--- src/rtl/clk_cfg_pkg.sv ---
`default_nettype none
// ============================================================================
// Module      : clk_cfg_pkg
// Description : Shared state encoding, default timing constants and reset
//               values for the clock-configuration controller.
// Revision    : 1.0 - initial release
// ============================================================================
package clk_cfg_pkg;

    // Controller state encoding
    typedef logic [2:0] state_t;

    localparam state_t ST_IDLE    = 3'd0;
    localparam state_t ST_PARK    = 3'd1;
    localparam state_t ST_CFG     = 3'd2;
    localparam state_t ST_CHECK   = 3'd3;
    localparam state_t ST_RELEASE = 3'd4;

    // Default timing parameters
    localparam int C_SETTLE_DEFAULT       = 16;
    localparam int C_CHECK_CYCLES_DEFAULT = 256;
    localparam int C_MIN_EDGES_DEFAULT    = 4;

    // Reset values of the multi-bit selects
    localparam logic [1:0] C_ROSC_RST = 2'b11;
    localparam logic [1:0] C_DIV_RST  = 2'b00;

endpackage : clk_cfg_pkg
`default_nettype wire

--- src/rtl/clk_cfg_edge_det.sv ---
`default_nettype none
// ============================================================================
// Module      : clk_cfg_edge_det
// Description : Two-flop synchronizer for the asynchronous xclk toggle plus a
//               delay flop; flags every transition of the synchronized value.
// Revision    : 1.0 - initial release
// ============================================================================
module clk_cfg_edge_det (
    input  logic clk,
    input  logic rst,
    input  logic i_tgl,
    output logic o_edge
);

    // [0],[1] synchronize, [2] delays by one more cycle for edge compare
    logic [2:0] r_sync;

    // Shift the asynchronous toggle through the synchronizer chain
    always_ff @(posedge clk) begin
        if (rst) begin
            r_sync <= 3'b000;
        end else begin
            r_sync <= {r_sync[1:0], i_tgl};
        end
    end

    assign o_edge = r_sync[2] ^ r_sync[1];

endmodule : clk_cfg_edge_det
`default_nettype wire

--- src/rtl/clk_cfg_ctrl.sv ---
`default_nettype none
// ============================================================================
// Module      : clk_cfg_ctrl
// Description : Sequences a glitch-safe clock-manager reconfiguration:
//               park on ROSC, apply selects, optionally verify xclk activity,
//               then release the final root-mux selection.
// Revision    : 1.0 - initial release
// ============================================================================
module clk_cfg_ctrl
    import clk_cfg_pkg::*;
#(
    parameter int SETTLE       = C_SETTLE_DEFAULT,
    parameter int CHECK_CYCLES = C_CHECK_CYCLES_DEFAULT,
    parameter int MIN_EDGES    = C_MIN_EDGES_DEFAULT
) (
    input  logic       clk,
    input  logic       rst,
    input  logic       i_req_valid,
    output logic       o_req_ready,
    input  logic       i_req_mux0,
    input  logic       i_req_mux1,
    input  logic       i_req_mux2,
    input  logic [1:0] i_req_rosc,
    input  logic [1:0] i_req_div,
    input  logic       i_xclk_tgl,
    output logic       o_sel_mux0,
    output logic       o_sel_mux1,
    output logic       o_sel_mux2,
    output logic [1:0] o_sel_rosc,
    output logic [1:0] o_clk_div,
    output logic       o_busy,
    output logic       o_done,
    output logic       o_err
);

    localparam int SW = $clog2(SETTLE);
    localparam int CW = $clog2(CHECK_CYCLES);

    localparam logic [SW-1:0] C_SET_RELOAD = SW'(SETTLE - 1);
    localparam logic [CW-1:0] C_CHK_RELOAD = CW'(CHECK_CYCLES - 1);
    localparam logic [3:0]    C_MIN_EDGES  = 4'(MIN_EDGES);

    state_t          r_state;
    logic [SW-1:0]   r_set_cnt;
    logic [CW-1:0]   r_chk_cnt;
    logic [3:0]      r_edge_cnt;

    logic            r_cap_mux0;
    logic            r_cap_mux1;
    logic            r_cap_mux2;
    logic [1:0]      r_cap_rosc;
    logic [1:0]      r_cap_div;

    logic            r_sel_mux0;
    logic            r_sel_mux1;
    logic            r_sel_mux2;
    logic [1:0]      r_sel_rosc;
    logic [1:0]      r_clk_div;
    logic            r_ready;
    logic            r_busy;
    logic            r_done;
    logic            r_err;

    logic            w_edge;

    clk_cfg_edge_det u_edge_det (
        .clk    (clk),
        .rst    (rst),
        .i_tgl  (i_xclk_tgl),
        .o_edge (w_edge)
    );

    // Sequencer: each state entry reloads its own counter, outputs registered
    always_ff @(posedge clk) begin
        if (rst) begin
            r_state    <= ST_IDLE;
            r_set_cnt  <= '0;
            r_chk_cnt  <= '0;
            r_edge_cnt <= 4'd0;
            r_cap_mux0 <= 1'b0;
            r_cap_mux1 <= 1'b0;
            r_cap_mux2 <= 1'b0;
            r_cap_rosc <= C_ROSC_RST;
            r_cap_div  <= C_DIV_RST;
            r_sel_mux0 <= 1'b0;
            r_sel_mux1 <= 1'b0;
            r_sel_mux2 <= 1'b0;
            r_sel_rosc <= C_ROSC_RST;
            r_clk_div  <= C_DIV_RST;
            r_ready    <= 1'b1;
            r_busy     <= 1'b0;
            r_done     <= 1'b0;
            r_err      <= 1'b0;
        end else begin
            r_done <= 1'b0;
            r_err  <= 1'b0;
            case (r_state)
                ST_IDLE: begin
                    if (i_req_valid) begin
                        r_cap_mux0 <= i_req_mux0;
                        r_cap_mux1 <= i_req_mux1;
                        r_cap_mux2 <= i_req_mux2;
                        r_cap_rosc <= i_req_rosc;
                        r_cap_div  <= i_req_div;
                        r_sel_mux0 <= 1'b0;
                        r_set_cnt  <= C_SET_RELOAD;
                        r_state    <= ST_PARK;
                        r_ready    <= 1'b0;
                        r_busy     <= 1'b1;
                    end
                end
                ST_PARK: begin
                    if (r_set_cnt == '0) begin
                        r_sel_mux1 <= r_cap_mux1;
                        r_sel_mux2 <= r_cap_mux2;
                        r_sel_rosc <= r_cap_rosc;
                        r_clk_div  <= r_cap_div;
                        r_set_cnt  <= C_SET_RELOAD;
                        r_state    <= ST_CFG;
                    end else begin
                        r_set_cnt <= r_set_cnt - 1'b1;
                    end
                end
                ST_CFG: begin
                    if (r_set_cnt == '0) begin
                        if (r_cap_mux1) begin
                            r_chk_cnt  <= C_CHK_RELOAD;
                            r_edge_cnt <= 4'd0;
                            r_state    <= ST_CHECK;
                        end else begin
                            r_sel_mux0 <= r_cap_mux0;
                            r_set_cnt  <= C_SET_RELOAD;
                            r_state    <= ST_RELEASE;
                        end
                    end else begin
                        r_set_cnt <= r_set_cnt - 1'b1;
                    end
                end
                ST_CHECK: begin
                    if (r_chk_cnt == '0) begin
                        if (r_edge_cnt >= C_MIN_EDGES) begin
                            r_sel_mux0 <= r_cap_mux0;
                            r_set_cnt  <= C_SET_RELOAD;
                            r_state    <= ST_RELEASE;
                        end else begin
                            // xclk dead: fall back to ROSC on both muxes
                            r_sel_mux0 <= 1'b0;
                            r_sel_mux1 <= 1'b0;
                            r_err      <= 1'b1;
                            r_ready    <= 1'b1;
                            r_busy     <= 1'b0;
                            r_state    <= ST_IDLE;
                        end
                    end else begin
                        r_chk_cnt <= r_chk_cnt - 1'b1;
                        if (w_edge && (r_edge_cnt != 4'd15)) begin
                            r_edge_cnt <= r_edge_cnt + 4'd1;
                        end
                    end
                end
                ST_RELEASE: begin
                    if (r_set_cnt == '0) begin
                        r_done  <= 1'b1;
                        r_ready <= 1'b1;
                        r_busy  <= 1'b0;
                        r_state <= ST_IDLE;
                    end else begin
                        r_set_cnt <= r_set_cnt - 1'b1;
                    end
                end
                default: begin
                    r_ready <= 1'b1;
                    r_busy  <= 1'b0;
                    r_state <= ST_IDLE;
                end
            endcase
        end
    end

    assign o_req_ready = r_ready;
    assign o_sel_mux0  = r_sel_mux0;
    assign o_sel_mux1  = r_sel_mux1;
    assign o_sel_mux2  = r_sel_mux2;
    assign o_sel_rosc  = r_sel_rosc;
    assign o_clk_div   = r_clk_div;
    assign o_busy      = r_busy;
    assign o_done      = r_done;
    assign o_err       = r_err;

endmodule : clk_cfg_ctrl
`default_nettype wire

--- config.mk ---
export PLATFORM = ihp-sg13g2
export DESIGN_NAME = clk_cfg_ctrl
export DESIGN_NICKNAME = d
export VERILOG_FILES = /design/src/rtl/clk_cfg_pkg.sv /design/src/rtl/clk_cfg_edge_det.sv /design/src/rtl/clk_cfg_ctrl.sv
export SDC_FILE = /design/constraint.sdc
export NUM_CORES = 1
export LEC_CHECK = 0
export ABC_AREA = 1
export BUFFER_PORTS_ARGS = -buffer_cell sg13g2_buf_2
export CAP_MARGIN = 10
export CORE_MARGIN = 22
export CORE_UTILIZATION = 48
export CTS_CLUSTER_SIZE = 6
export DETAILED_ROUTE_END_ITERATION = 8
export GPL_TIMING_DRIVEN = 0
export MAX_ROUTING_LAYER = Metal4
export PLACE_DENSITY = 0.69
export SETUP_SLACK_MARGIN = 0.2
export SYNTH_ARGS = -nofsm -noshare
export SYNTH_HDL_FRONTEND = slang
export SYNTH_SLANG_ARGS = --single-unit
--- constraint.sdc ---
create_clock -name clk -period 1.3 [get_ports clk]
set_input_delay 0.13 -clock clk [delete_from_list [all_inputs] [get_ports clk]]
set_output_delay 0.13 -clock clk [all_outputs]
set_load 0.02 [all_outputs]
==> metrics.cfg <==
[status]
status=completed

[placement]
dpl.cell_count=328
place_hpwl_mm=5.133
port_buffers=21
finalWeightedCongestion=0.6113

[synth]
ys_ff_latch=40
synth_top_area_share_pct=51.55
syn_area_mm2=0.003801
ys_seq_area_share_pct=51.55
synth.area.top_cells=dfrbpq_1, nand2_1, a21oi_1
syn-mean-instance-area_um2=14.68
yosysWarnings=1
ys.flop_type=dfrbpq_1
synth_cell_types=27
synthCells=259
yosys.area.top_type=dfrbpq_1

[final_layout]
diodes=0
layout.cells.non_filler=402
layout-drive-gt1-share_pct=21.64
areaGrowthSynthToFinish_pct=35.04
final_core_util_pct=66.49
nets=408
final_cell_mix=buf_1, tiehi, nand2_1, dfrbpq_1, a21oi_1
final_common_cell=buf_1

[sta]
relSlewSlack_pct=91.27
timing.final.crit_share_pct=94.74
fanout_violations=0
max_freq_mhz=811.9
finalCriticalPeriod_ns=1.232
report.final.slew_viol_count=0
tightest_slew_ns=0.2188
setup_violations=0
rsz0062_at_grt=yes
hold_viol_final=0
fin_setup_tns_ns=0
fin_skew_ns=0.008658

[clock_network]
cts.clk_slew.worst_paths_ns=0.05
h-tree-depth=3
clk_latency_ns=0.23
clockBufferDepth=2
clock_sink_count=40
cts_tree=built
root_buffer=buf_4
ctsHoldBuffers=0
cts_inserted_buffers=9

[worst_setup_path]
cp.arrival_ns=1.35
critPathLaunchType=register
required_ns=1.41
r2r-start=r_chk_cnt[0]
worstPathMaxFanout=3
crit_type=register to register
critPathCaptureType=register
ff2ff_path_depth=11
reg2reg_slack_ns=0.07
rr_endpoint=r_set_cnt[3]

[detailed_routing]
first_iter_violations=128
metal3_length_mm=3.196
via_per_inst=5.030
route.detailed.drc=0
ant_nets=0
vias=2022
dr_wl_metal4_um=300
wl_metal2_mm=3.956
dr.pass1.iters=5
wl_mm=7.453
routedWlPerCell_um=18.54

[die]
dieArea_mm2=0.01769
fp.dieW_um=133.0
placementRows=23
ios=22
core_area_mm2=0.007720
dieHeight_um=133.0
tapCellCount=0
start_util_pct=49.24

[power_and_ir_drop]
cellLeakagePower_nw=189.3
p_per_area_mw_per_mm2=886.9
peakVddDrop_v=0.006712

[grt]
grt_max_degree=9
grt_overflow=0
grt_pass1_vias=1972
antenna_found_initial=0
grt_usage_pct=8.071
grt_pass1_wl_mm=11.50

[flow_run]
cap_viol_max_count=0

[worst_hold_path]
hp-start=i_xclk_tgl
holdPathStages=2
hp-class=input pin to register
min_to=u_edge_det.r_sync[0]

## Yosys cell counts, types with 2 or more instances
| cell | instances |
|---|---|
| nand2_1 | 44 |
| dfrbpq_1 | 40 |
| a21oi_1 | 31 |
| inv_1 | 30 |
| o21ai_1 | 24 |
| nor2_1 | 23 |
| nand3_1 | 18 |
| nand4_1 | 8 |
| nor2b_1 | 7 |
| nand2b_1 | 5 |
| buf_1 | 3 |
| nor3_1 | 3 |
| nor3_2 | 3 |
| buf_4 | 2 |
| inv_2 | 2 |
| nand2_2 | 2 |
| nor2_2 | 2 |
| nor2b_2 | 2 |
| xor2_1 | 2 |
## kinds of logic after synthesis
kind of cell	count (synthesis)	synth area share, %
compound gates	57	13.84
xor+xnor	2	0.7637
buf+inv	40	7.017
flops	40	51.55
other cells	1	0.1909
simple gates	119	26.63
## report_power, final
group          switching, mW  total [mW]  internal [mW]
sequential             0.133        2.19           2.05
clock                  0.289       0.603          0.314
combinational          0.969        1.76          0.792
## worst max-delay path, stage by stage, from the launching register on
cell      delay (ns)
dfrbpq_2        0.20
nor2_2          0.06
nand3_1         0.12
nor2b_2         0.07
nand3_1         0.10
buf_1           0.10
nand2_2         0.05
buf_1           0.08
nand3_1         0.13
buf_2           0.12
nand2_1         0.03
a21oi_1         0.05
## layer usage
metal | global-route usage, % | up-vias | part of all wire, %
Metal5 | - | - | 0
Metal1 | - | 1120 | -
Metal3 | 9.220 | 46 | 43
Metal2 | 14.38 | 856 | 53
Metal4 | 0.2388 | 0 | 4.0
## per-stage QoR
| step | total power [mW] | hold WS, ns | instance area, um2 | setup slack (ns) |
|---|---|---|---|---|
| after floorplan | 3.098 | 0.2201 | 4086 | 0.2078 |
| after global placement | 3.356 | 0.2499 | 4277 | -0.04118 |
| after detailed placement | 3.413 | 0.2521 | 4342 | -0.1322 |
| after CTS | 4.301 | 0.04147 | 4888 | 0.09497 |
| after global routing | 4.818 | 0.02838 | 5133 | -0.03944 |
| final | 4.553 | 0.05115 | 5133 | 0.06834 |
## registers in the layout, summed over array words and instances, names as in the netlist, 2 cells and up
| register | count |
|---|---|
| r_chk_cnt | 8 |
| r_state | 3 |
| u_edge_det.r_sync | 3 |
| r_set_cnt | 4 |
| r_cap_rosc | 2 |
| r_cap_div | 2 |
| r_edge_cnt | 4 |
| o_sel_rosc | 2 |
| o_clk_div | 2 |
## layout make-up
class                      count  area (um2)
clock buffer                  16       181.4
inverter                      34       215.9
buffer                         6       59.88
fill                         401        2587
multi-input combinational    178        1638
tie                           40       290.3
sequential                    40        1974
timing repair buffer          88       772.9
## what timing repair did
action / CTS / global route
pin swaps: 10 / 12
setup buffers: 34 / 24
resized for setup: 29 / 18
endpoints found under the setup margin: 31 / 31
## worst max path at each step
stage,endpoint,startpoint
2_1_floorplan,r_edge_cnt[1],r_state[0]
3_3_place_gp,r_chk_cnt[0],r_state[0]
3_5_place_dp,r_set_cnt[1],r_chk_cnt[0]
4_1_cts,o_err,r_chk_cnt[1]
5_1_grt,r_set_cnt[1],r_chk_cnt[0]
6_report,r_set_cnt[3],r_chk_cnt[0]
Note: power is estimated with default switching activity, not from simulation.
